## config.mk

```make
export PLATFORM = ihp-sg13g2
export DESIGN_NAME = hdmi_period_scheduler
export DESIGN_NICKNAME = d
export VERILOG_FILES = /design/src/rtl/hdmi_period_scheduler.sv
export SDC_FILE = /design/constraint.sdc
export NUM_CORES = 1
export LEC_CHECK = 0
export ABC_AREA = 1
export BUFFER_PORTS_ARGS = -buffer_cell sg13g2_buf_2
export CORE_MARGIN = 25
export CORE_UTILIZATION = 60
export CTS_CLUSTER_SIZE = 4
export DETAILED_ROUTE_END_ITERATION = 10
export PLACE_DENSITY = 0.81
export SETUP_SLACK_MARGIN = 0.1
export SYNTH_ARGS = -nofsm -noshare
export SYNTH_HDL_FRONTEND = slang
export SYNTH_SLANG_ARGS = --single-unit
```

## constraint.sdc

```tcl
create_clock -name clk -period 3.4 [get_ports clk]
set_input_delay 0.17 -clock clk [delete_from_list [all_inputs] [get_ports clk]]
set_output_delay 0.17 -clock clk [all_outputs]
set_load 0.01 [all_outputs]
```

## src/rtl/hdmi_period_scheduler.sv

```systemverilog
// HDMI TMDS period sequencer for the horizontal blanking interval, with data-island packet arbitration.
// Define HDMI_SCHED_RR_EN for round-robin arbitration; the default build uses fixed priority (lowest index wins).
module hdmi_period_scheduler #(
    parameter int NUM_REQ     = 2,
    parameter int BLANK_LEN   = 384,
    parameter int CTRL_LEAD   = 4,
    parameter int MAX_PACKETS = 2
) (
    input  logic               clk,
    input  logic               reset,
    input  logic               line_start,
    input  logic               vblank,
    input  logic [NUM_REQ-1:0] pkt_req,
    output logic [2:0]         period,
    output logic [3:0]         ctl,
    output logic [NUM_REQ-1:0] pkt_grant,
    output logic [4:0]         pkt_word,
    output logic               pkt_start,
    output logic               sched_err
);

    localparam int BCW = 12;
    localparam int IW  = (NUM_REQ > 1) ? $clog2(NUM_REQ) : 1;
    localparam logic [BCW-1:0] BC_MAX = '1;

    localparam logic [2:0] P_CTRL    = 3'd0;
    localparam logic [2:0] P_DI_PRE  = 3'd1;
    localparam logic [2:0] P_DI_GB   = 3'd2;
    localparam logic [2:0] P_DI_DATA = 3'd3;
    localparam logic [2:0] P_VID_PRE = 3'd4;
    localparam logic [2:0] P_VID_GB  = 3'd5;
    localparam logic [2:0] P_ACTIVE  = 3'd6;

    typedef enum logic [3:0] {
        S_IDLE, S_CTRL_A, S_DI_PRE, S_DI_GB_LEAD, S_DI_DATA,
        S_DI_GB_TRAIL, S_CTRL_B, S_VID_PRE, S_VID_GB, S_ACTIVE
    } state_t;

    state_t             state_q, state_d;
    logic [BCW-1:0]     bc_q, bc_d;
    logic [4:0]         cnt_q, cnt_d;
    logic [4:0]         npk_q, npk_d;
    logic               vb_q, vb_d;
    logic [NUM_REQ-1:0] grant_q, grant_d;
    logic               err_q, err_d;
    logic [2:0]         period_q, period_d;
    logic [3:0]         ctl_q, ctl_d;
    logic [4:0]         word_q, word_d;
    logic               start_q, start_d;

    logic               fit_first, fit_more, in_sched;
    logic [IW-1:0]      arb_base;
    logic [NUM_REQ-1:0] arb_gnt;
    logic               arb_hit;

`ifdef HDMI_SCHED_RR_EN
    logic [IW-1:0]      rr_ptr_q, rr_ptr_d;
    logic [IW-1:0]      gidx_q, gidx_d;
    logic [IW-1:0]      gidx_next;
    logic [IW-1:0]      arb_idx;

    // During a packet the next search starts just past the source being served.
    always_comb begin
        gidx_next = (int'(gidx_q) == NUM_REQ - 1) ? '0 : gidx_q + IW'(1);
        arb_base  = (state_q == S_DI_DATA) ? gidx_next : rr_ptr_q;
    end
`else
    always_comb arb_base = '0;
`endif

    always_comb begin
        arb_gnt = '0;
        arb_hit = 1'b0;
`ifdef HDMI_SCHED_RR_EN
        arb_idx = '0;
`endif
        for (int k = 0; k < NUM_REQ; k++) begin
            if (!arb_hit && pkt_req[(int'(arb_base) + k) % NUM_REQ]) begin
                arb_hit = 1'b1;
                arb_gnt[(int'(arb_base) + k) % NUM_REQ] = 1'b1;
`ifdef HDMI_SCHED_RR_EN
                arb_idx = IW'((int'(arb_base) + k) % NUM_REQ);
`endif
            end
        end
    end

    // Packet 32 + trailing guard 2 + margin 4 + video preamble/guard 10; first island also pays its own preamble/guard.
    always_comb begin
        fit_more  = (int'(bc_q) + 48) <= BLANK_LEN;
        fit_first = (int'(bc_q) + 58) <= BLANK_LEN;
        in_sched  = (state_q == S_DI_PRE) || (state_q == S_DI_GB_LEAD) ||
                    (state_q == S_DI_DATA) || (state_q == S_DI_GB_TRAIL) ||
                    (state_q == S_VID_PRE) || (state_q == S_VID_GB);
    end

    always_comb begin
        state_d = state_q;
        bc_d    = (bc_q == BC_MAX) ? bc_q : bc_q + BCW'(1);
        cnt_d   = cnt_q + 5'd1;
        npk_d   = npk_q;
        vb_d    = vb_q;
        grant_d = grant_q;
        err_d   = err_q;
`ifdef HDMI_SCHED_RR_EN
        rr_ptr_d = rr_ptr_q;
        gidx_d   = gidx_q;
`endif
        case (state_q)
            S_CTRL_A: begin
                if (int'(bc_q) >= CTRL_LEAD) begin
                    cnt_d   = '0;
                    state_d = (|pkt_req && fit_first) ? S_DI_PRE : S_CTRL_B;
                end
            end
            S_DI_PRE: begin
                if (cnt_q == 5'd7) begin
                    cnt_d   = '0;
                    state_d = S_DI_GB_LEAD;
                end
            end
            S_DI_GB_LEAD: begin
                if (cnt_q == 5'd1) begin
                    cnt_d   = '0;
                    state_d = S_DI_DATA;
                    grant_d = arb_gnt;
                    npk_d   = 5'd1;
`ifdef HDMI_SCHED_RR_EN
                    gidx_d  = arb_idx;
`endif
                end
            end
            S_DI_DATA: begin
                if (cnt_q == 5'd31) begin
`ifdef HDMI_SCHED_RR_EN
                    if (|grant_q) rr_ptr_d = gidx_next;
`endif
                    if (arb_hit && (int'(npk_q) < MAX_PACKETS) && fit_more) begin
                        grant_d = arb_gnt;
                        npk_d   = npk_q + 5'd1;
`ifdef HDMI_SCHED_RR_EN
                        gidx_d  = arb_idx;
`endif
                    end else begin
                        grant_d = '0;
                        cnt_d   = '0;
                        state_d = S_DI_GB_TRAIL;
                    end
                end
            end
            S_DI_GB_TRAIL: begin
                if (cnt_q == 5'd1) state_d = S_CTRL_B;
            end
            S_CTRL_B: begin
                if (!vb_q && (int'(bc_q) >= BLANK_LEN - 10)) begin
                    cnt_d   = '0;
                    state_d = S_VID_PRE;
                end
            end
            S_VID_PRE: begin
                if (cnt_q == 5'd7) begin
                    cnt_d   = '0;
                    state_d = S_VID_GB;
                end
            end
            S_VID_GB: begin
                if (cnt_q == 5'd1) state_d = S_ACTIVE;
            end
            default: ;
        endcase

        // A new line always wins; landing inside an island or video lead-in is an overrun.
        if (line_start) begin
            if (in_sched) err_d = 1'b1;
            state_d = S_CTRL_A;
            bc_d    = '0;
            cnt_d   = '0;
            npk_d   = '0;
            vb_d    = vblank;
            grant_d = '0;
`ifdef HDMI_SCHED_RR_EN
            rr_ptr_d = rr_ptr_q;
`endif
        end

        period_d = P_CTRL;
        ctl_d    = 4'b0000;
        case (state_d)
            S_DI_PRE:                    begin period_d = P_DI_PRE;  ctl_d = 4'b0101; end
            S_DI_GB_LEAD, S_DI_GB_TRAIL: period_d = P_DI_GB;
            S_DI_DATA:                   period_d = P_DI_DATA;
            S_VID_PRE:                   begin period_d = P_VID_PRE; ctl_d = 4'b0001; end
            S_VID_GB:                    period_d = P_VID_GB;
            S_ACTIVE:                    period_d = P_ACTIVE;
            default:                     period_d = P_CTRL;
        endcase
        word_d  = (state_d == S_DI_DATA) ? cnt_d : 5'd0;
        start_d = (state_d == S_DI_DATA) && (cnt_d == 5'd0);
    end

    always_ff @(posedge clk or posedge reset) begin
        if (reset) begin
            state_q  <= S_IDLE;
            bc_q     <= '0;
            cnt_q    <= '0;
            npk_q    <= '0;
            vb_q     <= 1'b0;
            grant_q  <= '0;
            err_q    <= 1'b0;
            period_q <= P_CTRL;
            ctl_q    <= 4'b0000;
            word_q   <= 5'd0;
            start_q  <= 1'b0;
`ifdef HDMI_SCHED_RR_EN
            rr_ptr_q <= '0;
            gidx_q   <= '0;
`endif
        end else begin
            state_q  <= state_d;
            bc_q     <= bc_d;
            cnt_q    <= cnt_d;
            npk_q    <= npk_d;
            vb_q     <= vb_d;
            grant_q  <= grant_d;
            err_q    <= err_d;
            period_q <= period_d;
            ctl_q    <= ctl_d;
            word_q   <= word_d;
            start_q  <= start_d;
`ifdef HDMI_SCHED_RR_EN
            rr_ptr_q <= rr_ptr_d;
            gidx_q   <= gidx_d;
`endif
        end
    end

    assign period    = period_q;
    assign ctl       = ctl_q;
    assign pkt_grant = grant_q;
    assign pkt_word  = word_q;
    assign pkt_start = start_q;
    assign sched_err = err_q;

endmodule

```

==> flow_summary.json <==
{
  "status": "finished, final reports clean",
  "p_comb_share_pct": 11.5,
  "leakage_uw": 0.1442,
  "ys_ff_latch": 41,
  "dp_hpwl_um": 5094,
  "grt_use_metal3_pct": 7.711,
  "tightestPinTransition_ns": 0.2625,
  "netlist_area_sq_mm": 0.003986,
  "antenna_found_initial": 0,
  "postCtsSetupRepairBufs": 0,
  "vias": 1826,
  "drc_errors": 0,
  "first_iter_violations": 117,
  "min_path_type": "in -> reg",
  "die_h_um": 131.5,
  "fillers": 338,
  "cts_tree": "done",
  "drv_cap": 0,
  "overflow": 0,
  "intPower_uw": 831.3,
  "final-setup-viol-count": 0,
  "worstHoldPathCells": 3,
  "grt_busiest_layer": "Metal2",
  "grt_pass1_wl_um": 10400,
  "fin_crit_sh_pct": 44.77,
  "wirelength_um": 6378,
  "cp-end-kind": "register",
  "core_area_sq_mm": 0.006401,
  "arrival_ns": 1.64,
  "fin_setup_tns_ns": 0,
  "fin_area_sq_mm": 0.004355,
  "clock-sinks": 41,
  "initial_core_util_pct": 62.27,
  "grtUsagemetal2_pct": 14.61,
  "power_frac_clock_pct": 20.5,
  "pwr-share-seq_pct": 68.0,
  "drive_above_1_share_pct": 13.68,
  "yosysWarnings": 1,
  "finalCriticalPeriod_ns": 1.522,
  "synthCells": 290,
  "post_drt_wl_per_cell_um": 19.39,
  "clk_pin_slew_ns": 0.04,
  "drtAntennaViolNets": 0,
  "hold_viol": 0,
  "cts-resized-gates": 0,
  "clockBufferDepth": 2,
  "ys_seq_area_share_pct": 50.39,
  "max_slew_margin_pct": 89.53,
  "drv_fanout": 0,
  "critPathKind": "reg -> reg",
  "insertion_delay_ns": 0.23,
  "use_metal4_pct": 0,
  "dieArea_sq_mm": 0.01729,
  "portBuffers": 19,
  "r2r.worst_path.cells": 11,
  "avgViaCountPerCell": 5.550,
  "grt_pass1_vias": 1823,
  "area_growth_pct": 9.240,
  "slew_viol_final": 0,
  "clock.fmax_mhz": 657.0,
  "powerDensity_mw_per_mm2": 236.3,
  "cp-start-kind": "register",
  "core.rowCount": 21,
  "synth_area_per_cell_sq_um": 13.75,
  "htreeDepth": 3,
  "nWellTaps": 0,
  "routabilityCongestion": 0.4756,
  "place_area_sq_mm": 0.004186,
  "numCtsBuffers": 9,
  "io_pins": 22,
  "grtUsageTotal_pct": 5.378,
  "synthDistinctLibCells": 26,
  "r2r_slack_ns": 1.88,
  "required_ns": 3.51,
  "sw_frac_of_total_pct": 19.19,
  "p_switching_uw": 197.5,
  "die_w_um": 131.5,
  "cts_hold_buf": 0,
  "worstPathMaxFanout": 7,
  "peakVddDrop_uv": 3690,
  "firstDrtPassIters": 4,
  "nets": 330,
  "antenna_cells": 0,
  "rsz0062_at_grt": "no",
  "grt_max_degree": 9,
  "cts-root-buf": "buf_4",
  "skew_ns": 0.005037
}
==> layer usage <==
layer	up-vias	wire [um]
Metal1	1014	-
Metal3	24	2690
Metal2	788	3603
Metal4	0	84
Metal5	-	0
==> synthesized netlist by cell type <==
master	number	area, sq um
a21o_1	1	12.70
nor3_2	1	16.33
nor2_1	50	362.9
a21oi_1	11	99.79
o21ai_1	21	190.5
a21oi_2	1	14.52
xnor2_1	1	14.52
nor3_1	9	81.65
and3_1	1	12.70
buf_2	1	9.072
inv_1	45	244.9
nand3_1	27	244.9
nor4_1	2	21.77
nor2_2	8	87.09
and2_1	3	27.22
tielo	1	7.258
nand2b_1	2	18.14
nand2_1	46	333.8
nand4_1	3	32.66
inv_2	1	7.258
dfrbpq_1	41	2009
nand3b_1	1	12.70
buf_1	5	36.29
nand2_2	3	32.66
nor2b_1	2	18.14
nor2b_2	3	38.10
==> power groups by stage <==
stage	registers [uW]	logic [uW]	clock network (uW)
2_1_floorplan	706	84.9	0
3_3_place_gp	707	114	0
3_5_place_dp	708	117	0
4_1_cts	699	118	217
5_1_grt	701	133	239
6_report	700	118	211
==> state kept, by name (all words and copies together), names as in the netlist, 2 cells and up <==
name,cells
cnt_q,5
bc_q,12
period,3
state_q,4
pkt_word,5
ctl,2
npk_q,5
pkt_grant,2
==> layout make-up <==
cell class	instances	area [sq um]	share of cell area [%]
Tie cell	2	14.52	0.3333
Clock inverter	7	38.10	0.8750
Clock buffer	9	130.6	3.000
Timing Repair Buffer	28	237.7	5.458
Sequential cell	41	2009	46.12
Multi-Input combinational cell	196	1673	38.42
Inverter	46	252.2	5.792
==> metrics by stage <==
| step | instances | power [uW] | hold WS, ns | utilization [%] | setup slack [ns] |
|---|---|---|---|---|---|
| after global placement | 313 | 820.4 | 0.2660 | 65.39 | 1.985 |
| after global routing | 329 | 1073 | 0.09030 | 68.03 | 1.738 |
| after floorplan | 291 | 791.3 | 0.2545 | - | 2.120 |
| after detailed placement | 313 | 824.7 | 0.2709 | 65.39 | 1.893 |
| final | 329 | 1029 | 0.1056 | 68.03 | 1.878 |
| after CTS | 329 | 1035 | 0.09644 | 68.03 | 1.879 |
==> kinds of logic after synthesis <==
kind of cell	synth area share (%)
XOR/XNOR	0.3641
AND/OR/NAND/NOR	33.64
AO/OA/AOI/OAI	7.965
other	0.1821
flip-flops	50.39
buffers and inverters	7.465
==> worst max-delay path, stage by stage (launching register included) <==
cell      delay, ns
dfrbpq_1       0.24
nand3_1        0.19
nor2b_2        0.12
nor2_2         0.07
nor2_2         0.07
nand2_2        0.06
nor2_2         0.05
nand3_1        0.20
nor2b_2        0.11
nand2_2        0.12
nor2_2         0.08
nor2b_2        0.10
==> path summary, 6_finish.rpt <==
check | start | end
max in group asynchronous | reset | bc_q[4]$_DFFE_PP0P_
worst max register to register | cnt_q[0]$_DFF_PP0_ | pkt_start$_DFF_PP0_
worst max-delay path | cnt_q[0]$_DFF_PP0_ | pkt_start$_DFF_PP0_
min in group asynchronous | reset | period[1]$_DFF_PP0_
worst min-delay path | vblank | vb_q$_DFFE_PP0P_
worst min register to register | npk_q[3]$_DFFE_PP0P_ | npk_q[3]$_DFFE_PP0P_
==> placed cells by master (no fill, tap or decap) <==
cell / Yosys / layout
o21ai_1: 21 / 21
xnor2_1: 1 / 1
dfrbpq_1: 41 / 41
a21oi_2: 1 / 1
buf_1: 5 / 9
buf_4: 0 / 9
buf_2: 1 / 19
inv_1: 45 / 52
nor4_1: 2 / 2
nor2_1: 50 / 50
and2_1: 3 / 3
a21o_1: 1 / 1
nand4_1: 3 / 3
nor2_2: 8 / 8
inv_2: 1 / 1
tielo: 1 / 2
nand2_1: 46 / 46
nand3_1: 27 / 27
nand2b_1: 2 / 2
nor2b_1: 2 / 2
nor3_2: 1 / 1
nand2_2: 3 / 3
a21oi_1: 11 / 11
nor2b_2: 3 / 3
nor3_1: 9 / 9
and3_1: 1 / 1
nand3b_1: 1 / 1
(Power assumes the default switching activity.)
